**src/rtl/irrigation_sequencer.sv**
```systemverilog
// Tank-aware irrigation controller: picks sprinkler or drip, refills the tank on low level,
// and latches a fault on inconsistent level sensors or refill timeout. Timers count down in BCD.
module irrigation_sequencer #(
  parameter logic [15:0] SPRINKLE_MMSS = 16'h0300,
  parameter logic [15:0] DRIP_MMSS     = 16'h0500,
  parameter logic [15:0] FILL_MMSS     = 16'h0130
) (
  input  logic        clk,
  input  logic        rst_n,
  input  logic        tick_i,
  input  logic        high_level_indicator_i,
  input  logic        middle_level_indicator_i,
  input  logic        low_level_indicator_i,
  input  logic        soil_humidity_i,
  input  logic        air_humidity_i,
  input  logic        start_i,
  input  logic        ack_i,
  output logic        sprinkler_o,
  output logic        drip_o,
  output logic        inlet_valve_o,
  output logic        alarm_o,
  output logic        error_o,
  output logic [2:0]  state_o,
  output logic [15:0] time_o
);

  typedef enum logic [2:0] {
    StIdle     = 3'd0,
    StCheck    = 3'd1,
    StSprinkle = 3'd2,
    StDrip     = 3'd3,
    StFill     = 3'd4,
    StFault    = 3'd5
  } state_e;

  state_e      state_q, state_d;
  logic [15:0] cnt_q, cnt_d;
  logic        high, middle, low, err, expired;

  assign high    = high_level_indicator_i;
  assign middle  = middle_level_indicator_i;
  assign low     = low_level_indicator_i;
  assign err     = (high & ~middle) | (middle & ~low);
  assign expired = tick_i && (cnt_q == 16'h0000);

  // Only called with a nonzero value, so min_tens never underflows.
  function automatic logic [15:0] bcd_dec(input logic [15:0] v);
    logic [15:0] r;
    r = v;
    if (v[3:0] != 4'd0) begin
      r[3:0] = v[3:0] - 4'd1;
    end else begin
      r[3:0] = 4'd9;
      if (v[7:4] != 4'd0) begin
        r[7:4] = v[7:4] - 4'd1;
      end else begin
        r[7:4] = 4'd5;
        if (v[11:8] != 4'd0) begin
          r[11:8] = v[11:8] - 4'd1;
        end else begin
          r[11:8]  = 4'd9;
          r[15:12] = v[15:12] - 4'd1;
        end
      end
    end
    return r;
  endfunction

  always_ff @(posedge clk) begin
    if (!rst_n) begin
      state_q <= StIdle;
      cnt_q   <= 16'h0000;
    end else begin
      state_q <= state_d;
      cnt_q   <= cnt_d;
    end
  end

  always_comb begin
    state_d = state_q;
    cnt_d   = cnt_q;
    if (state_q > StFault) begin
      state_d = StIdle;
      cnt_d   = 16'h0000;
    end else if (err) begin
      state_d = StFault;
      cnt_d   = 16'h0000;
    // FAULT is sticky: only an acknowledge leaves it, a low tank does not.
    end else if (!low && state_q != StFill && state_q != StFault) begin
      state_d = StFill;
      cnt_d   = FILL_MMSS;
    end else begin
      case (state_q)
        StIdle: begin
          cnt_d = 16'h0000;
          if (start_i || !soil_humidity_i) state_d = StCheck;
        end
        StCheck: begin
          if (middle && !air_humidity_i) begin
            state_d = StSprinkle;
            cnt_d   = SPRINKLE_MMSS;
          end else begin
            state_d = StDrip;
            cnt_d   = DRIP_MMSS;
          end
        end
        StSprinkle: begin
          if (expired) begin
            state_d = StIdle;
          end else if (!middle) begin
            state_d = StDrip;
          end else if (tick_i) begin
            cnt_d = bcd_dec(cnt_q);
          end
        end
        StDrip: begin
          if (expired) state_d = StIdle;
          else if (tick_i) cnt_d = bcd_dec(cnt_q);
        end
        StFill: begin
          if (high) begin
            state_d = StIdle;
            cnt_d   = 16'h0000;
          end else if (expired) begin
            state_d = StFault;
          end else if (tick_i) begin
            cnt_d = bcd_dec(cnt_q);
          end
        end
        StFault: begin
          cnt_d = 16'h0000;
          if (ack_i) state_d = StIdle;
        end
        default: begin
          state_d = StIdle;
          cnt_d   = 16'h0000;
        end
      endcase
    end
  end

  always_comb begin
    sprinkler_o   = (state_q == StSprinkle);
    drip_o        = (state_q == StDrip);
    inlet_valve_o = (state_q == StFill);
    alarm_o       = (state_q == StFault) || !low;
    error_o       = err;
    state_o       = state_q;
    time_o        = cnt_q;
  end

endmodule

```
**config.mk**
```make
export PLATFORM = asap7
export DESIGN_NAME = irrigation_sequencer
export DESIGN_NICKNAME = d
export VERILOG_FILES = /design/src/rtl/irrigation_sequencer.sv
export SDC_FILE = /design/constraint.sdc
export NUM_CORES = 1
export LEC_CHECK = 0
export ABC_AREA = 1
export BUFFER_PORTS_ARGS = -buffer_cell BUFx4_ASAP7_75t_R
export CAP_MARGIN = 20
export CORE_ASPECT_RATIO = 1.1
export CORE_MARGIN = 1.5
export CORE_UTILIZATION = 43
export CORNER = TC
export CTS_CLUSTER_DIAMETER = 20
export CTS_CLUSTER_SIZE = 30
export DETAILED_ROUTE_END_ITERATION = 10
export PLACE_DENSITY = 0.75
export SETUP_SLACK_MARGIN = 50.0
export SKIP_CTS_REPAIR_TIMING = 1
export SYNTH_ARGS = -nofsm -noshare
export SYNTH_HDL_FRONTEND = slang
export SYNTH_SLANG_ARGS = --single-unit
```
**constraint.sdc**
```tcl
# times in ps, capacitances in fF
create_clock -name clk -period 626 [get_ports clk]
set_input_delay 125.2 -clock clk [delete_from_list [all_inputs] [get_ports clk]]
set_output_delay 125.2 -clock clk [all_outputs]
set_load 1 [all_outputs]
```
==> metrics.txt, run 1 <==
number of placed instances with taps included 298; placed inst area 29.0 um2; via count 1766; combinational family with the most area after synthesis simple AND/OR/NAND/NOR gates; maximum number of pins on one net before global-route repair 12; post-synthesis sequential area ratio 22.4%; cells taking the most area after synthesis DFFHQNx1 (22%), AOI21x1 (9.9%), NAND2x1 (8.2%), NOR2x1 (7.1%), NAND2x2 (6.5%); Synth area leader DFFHQNx1; non-filler instance count after layout 302; synthesized-area fraction occupied by and/or/nand/nor cells 40.5%; clk sinks 19; area share of xor/xnor cells in the synthesized design 2.60%; worst setup skew after layout 3.75 ps; result of the run complete, no violations; top-level port count 34; setup ws final 264 ps; number of global-route vias before repair 1761; synth-to-layout area growth 18.7%; worst hold path type reg -> reg; Fin. Hold Viols 0; number of inserted filler cells in the final layout 335; distinct cell type count after synthesis 28; final routed wire length divided by cell count 1.58 um; overall die area 112 um2; final net count 257; CP endpoint kind primary output; worst-case vdd ir drop 769 uV; Std-Cell Core Area 54.3 um2; M4 wirelength from detailed routing 41 um; most frequent cells in the layout INVx1 (33), BUFx4 (33), NAND2x1 (23), AOI21x1 (21), NOR2x1 (20); number of cell rows 28; Design Area, Final 29.3 um2; final RePlAce weighted congestion 0.519; summed instance area of the synthesized netlist 24.7 um2; chip width 10.2 um; slew at the pin closest to its max-slew limit 119 ps; remaining routing DRC violations 0; share of Yosys cell area claimed by the top area cell type 22.4%; critical path start-end classification in -> out; DR iter-0 viols 8; vias per cell 5.85; worst-case clock buffer depth 2; clock tree from TritonCTS done; clk root buf BUFx2; Crit path required time 501 ps; post-detail-place hpwl 409 um; startpoint type of the worst setup path input port; overall fraction of global-route tracks in use 5.47%; number of buffer cells added on primary ports 33; Placement Setup Slack 221 ps; die height 10.9 um; CTS H-tree lvls 1; number of violations of the max-capacitance limit 0; sum of routed wire segments on M2 191 um; worst slew margin relative to its limit 62.7%; unrepaired setup endpoints after global routing false; number of buffers inserted during clock tree synthesis 3; fraction of the mapped netlist area in compound gates 24.0%; total iterations of the first detailed-routing run 2; register clock-pin slew on the reported worst setup and hold paths 34 ps; ANT cells 0; clock latency on the worst-skew pair 46 ps; peak clock frequency supported by timing 2.76 GHz; area share of fa/ha/maj cells after synthesis 0%; sum of M3 wire segment lengths after detailed routing 235 um; static leakage power 26.3 nW; Final Max Slew Viols 0; aggregate global routing overflow 0; count of warnings emitted by yosys 1; accumulated negative setup slack 0 ps; starting density of the core 45.5%; minimum clock period 362 ps; Post-Route WL 478 um; number of nets with antenna violations after routing 0; Final Hold Slack 71.6 ps; Cell Pwr Density 3370 nW/um2; syn avg cell area 0.115 um2; wire length of the first global-routing pass 801 um; post-synth net total 225; Final Cycle Share 57.9%; data arrival time of the critical path 237 ps; biggest fanout along the worst timing path 4; number of setup violations in the final report 0; ratio of cells with drive above 1 in the final layout 35.8%; cells after synthesis 215; register bit count reported by yosys 19
==> cells in the mapped netlist, drive strengths merged <==
cell type / instances
INV: 40
AND2: 6
NOR2: 31
AO21: 10
OR2: 1
DFFHQN: 19
AOI211: 1
AOI21: 21
XOR2: 4
OAI21: 13
OA21: 9
NOR3: 3
NAND2: 34
OR3: 6
BUF: 6
AND3: 6
NAND3: 3
AND4: 2
==> routing by layer <==
| metal | up-vias | track usage (%) | part of all wire, % |
|---|---|---|---|
| M4 | 11 | 2.23 | 8.6 |
| M2 | 945 | 12.0 | 40 |
| M7 | - | 0 | 0 |
| M1 | 737 | - | - |
| M3 | 73 | 11.0 | 49 |
| M6 | 0 | 0 | 0 |
| M5 | 0 | 1.24 | 1.9 |
==> flip-flops by register name, summed over array words and instances, names as in the netlist <==
signal,cells
time_o,16
state_o,3
==> worst max-delay path, cell delays in order <==
cell	delay [ps]
BUFx4	25
INVx1	11
NOR2x1	10
AO21x1	33
BUFx4	33
==> worst paths after layout <==
kind,start,to,slack (ps),cells past startpoint
min,time_o[2],time_o[2],72,2
max reg2reg,time_o[3],time_o[8],297,10
max,high_level_indicator_i,error_o,264,5
min reg2reg,time_o[2],time_o[2],72,2
==> final cells by class <==
| class | instances | area [um2] | area share (%) |
|---|---|---|---|
| Multi-Input combinational cell | 150 | 16.6 | 56.5 |
| Sequential cell | 19 | 5.54 | 18.9 |
| Timing Repair Buffer | 33 | 3.37 | 11.5 |
| Inverter | 40 | 1.91 | 6.52 |
| Clock buffer | 4 | 0.292 | 0.995 |
| Tap cell | 56 | 1.63 | 5.57 |
==> logic make-up after synthesis <==
group | after synthesis
AND/OR/NAND/NOR | 92
buffers and inverters | 46
flip-flops | 19
XOR/XNOR | 4
AO/OA/AOI/OAI | 54
==> power breakdown <==
| part | internal, mW | leakage, nW | switching [mW] | total (mW) |
|---|---|---|---|---|
| registers | 0.0374 | 4.19 | 0.00256 | 0.0400 |
| clock network | 0.00654 | 0.273 | 0.0113 | 0.0179 |
| logic | 0.0170 | 21.9 | 0.0237 | 0.0407 |
==> through the flow <==
step	utilization (%)	total power [mW]
2_1_floorplan	-	0.0755
3_3_place_gp	53.4	0.0823
3_5_place_dp	53.4	0.0826
4_1_cts	54.0	0.0991
5_1_grt	54.0	0.102
6_report	54.0	0.0986
No activity file was read; power rests on OpenSTA's default activity.
==> run 2: changes to the inputs <==
==> constraint.sdc (replaced) <==
# times in ps, capacitances in fF
create_clock -name clk -period 335 [get_ports clk]
set_input_delay 67 -clock clk [delete_from_list [all_inputs] [get_ports clk]]
set_output_delay 67 -clock clk [all_outputs]
set_load 1 [all_outputs]
==> metrics.txt, run 2 (synthesized netlist as in run 1, its figures left out) <==
result of the run complete, no violations; register clock-pin slew on the reported worst setup and hold paths 35 ps (about the same); Worst setup endpoint time_o[8]; terminus of the critical flop-to-flop path time_o[8]; Most common cell on crit path NAND2x2; slack of the worst reg-to-reg path 51 ps (-246 ps); aggregate global routing overflow 0 (unchanged); Final Hold Slack 64.0 ps (-7.65 ps); clock tree from TritonCTS done; sequence of cells on the critical path NAND2x2, NOR2x2, NAND2x2, NOR2x2, NAND2x2, AOI21x1, BUFx3, OAI21x1, NOR2x1, NOR2x1; global-route track usage on M2 12.3% (+0.32 points); post-detail-place hpwl 425 um (+3.8%); Final Cycle Share 84.8%; Std-Cell Core Area 54.3 um2 (unchanged); ratio of cells with drive above 1 in the final layout 45.9% (+10 points); wire length of the first global-routing pass 814 um (+1.6%); slowest stage delay, CP 77 ps (+44 ps); minimum clock period 284 ps; chip width 10.2 um (unchanged); CP endpoint kind flop; sequential share of power 36.9% (-3.7 points); family with the most delay on the worst path simple AND/OR/NAND/NOR gates; switching power 0.0749 mW (+99%); total iterations of the first detailed-routing run 3 (+1); clk root buf BUFx2; number of buffers inserted during clock tree synthesis 3 (unchanged); unrepaired setup endpoints after global routing true; overall die area 112 um2 (unchanged); clk sinks 19 (unchanged); overall fraction of global-route tracks in use 5.61% (+0.14 points); number of buffer cells added on primary ports 33 (unchanged); most frequent cells in the layout INVx1 (33), BUFx4 (33), BUFx3 (30), AOI21x1 (21), NAND2x1 (20); final RePlAce weighted congestion 0.516 (-0.54%); internal power component 0.125 mW (+110%); Crit path required time 371 ps (-130 ps); CTS H-tree lvls 1 (unchanged); worst-case vdd ir drop 1770 uV (+130%); Post-Route WL 513 um (+7.3%); crit path max-delay cell type DFFHQNx1; worst setup skew after layout 3.83 ps (+0.0701 ps); top-level port count 34 (unchanged); remaining routing DRC violations 0 (unchanged); Cell Pwr Density 6120 nW/um2 (+82%); flip-flop count of the largest register after layout 16 (unchanged); worst hold path type in -> reg; number of cell rows 28 (unchanged); critical path start-end classification reg -> reg; most used routing layer in global routing M2; via count 1905 (+7.9%); beginning of the worst register-to-register path time_o[10]; synth-to-layout area growth 32.6%; worst-case clock buffer depth 2 (unchanged); ANT cells 0 (unchanged); number of setup violations in the final report 0 (unchanged); M4 layer usage reported by global route 2.01% (-0.22 points); launching instance or port of the critical path time_o[10]; number of global-route vias before repair 1773 (+0.68%); clock latency on the worst-skew pair 47 ps (about the same); data arrival time of the critical path 320 ps (+83 ps); switching share of power 37.4% (-0.77 points); number of violations of the max-capacitance limit 0 (unchanged); DR iter-0 viols 19 (+11); accumulated negative setup slack 0 ps (unchanged); part of the power in the clock network 17.0% (-1.1 points); buffering stage count on the worst path with inverters included 1 (-2); die height 10.9 um (unchanged); Final Max Slew Viols 0 (unchanged); Fin. Hold Viols 0 (unchanged); worst slew margin relative to its limit 81.8% (+19 points); final routed wire length divided by cell count 1.53 um (-3.2%); slew at the pin closest to its max-slew limit 58.4 ps (-60.9 ps); peak clock frequency supported by timing 3.52 GHz; starting density of the core 45.5% (unchanged); number of nets with antenna violations after routing 0 (unchanged); final net count 290 (+13%); vias per cell 5.69 (-2.8%); startpoint type of the worst setup path flop; maximum number of pins on one net before global-route repair 11 (-1); Global Route M3 Usage 11.5% (+0.49 points); biggest fanout along the worst timing path 5 (+1); Levels on crit path 10 (+5); combinational power share 46.2% (+4.9 points); worst reg2reg path depth 10 (unchanged); static leakage power 32.4 nW (+23%)
-- run 2: cell count changes in the layout (fill, tap and decap cells not counted), sizes merged --
cell  delta
BUF     +33
-- run 2: metrics by stage --
| stage | setup slack (ps) | total power [mW] | instance area (um2) | utilization [%] | std cells |
|---|---|---|---|---|---|
| finish | 50.9 | 0.200 | 32.7 | 60.3 | 335 |
| global route | 39.5 | 0.206 | 32.7 | 60.3 | 335 |
| detailed placement | 19.7 | 0.156 | 29.6 | 54.6 | 305 |
| global placement | 25.0 | 0.156 | 29.6 | 54.6 | 305 |
| floorplan | 44.3 | 0.141 | 24.7 | - | 215 |
| CTS | 28.7 | 0.187 | 29.9 | 55.1 | 309 |
-- run 2: layout make-up --
cell class / count / area (um2)
multi-input combinational: 150 / 16.9
clock buffer: 4 / 0.292
inverter: 40 / 1.91
timing repair buffer: 66 / 6.40
tap: 56 / 1.63
fill: 283 / 21.6
sequential: 19 / 5.57
-- run 2: worst min-delay path by stage --
stage | start | endpoint | slack [ps] | cells past startpoint
final | middle_level_indicator_i | time_o[10] | 64 | 4
after global placement | time_o[15] | time_o[15] | 70 | 3
after CTS | high_level_indicator_i | state_o[2] | 63 | 4
after global routing | middle_level_indicator_i | time_o[10] | 64 | 4
after detailed placement | time_o[15] | time_o[15] | 72 | 3
after floorplan | time_o[2] | time_o[2] | 70 | 2
-- run 2: worst register-to-register path, stage delays in order (launching register included) --
cell      delay [ps]
DFFHQNx1          77
NAND2x2           27
NOR2x2            21
NAND2x2           21
NOR2x2            15
NAND2x2           18
AOI21x1           28
BUFx3             29
OAI21x1           14
NOR2x1            13
NOR2x1            12
-- run 2: power by group through the flow --
| stage | logic (mW) | clock network [mW] | registers, mW |
|---|---|---|---|
| after floorplan | 0.0659 | 0 | 0.0752 |
| after global placement | 0.0789 | 0 | 0.0768 |
| after detailed placement | 0.0791 | 0 | 0.0768 |
| after CTS | 0.0795 | 0.0338 | 0.0738 |
| after global routing | 0.0965 | 0.0356 | 0.0740 |
| final | 0.0925 | 0.0340 | 0.0739 |
-- run 2: metal layers --
layer | part of all wire [%] | routed length [um] | up-vias
M1 | - | - | 802
M2 | 38 | 197 | 1018
M3 | 52 | 267 | 74
M4 | 7.4 | 38 | 11
M5 | 1.8 | 9 | 0
M6 | 0 | 0 | 0
M7 | 0 | 0 | -
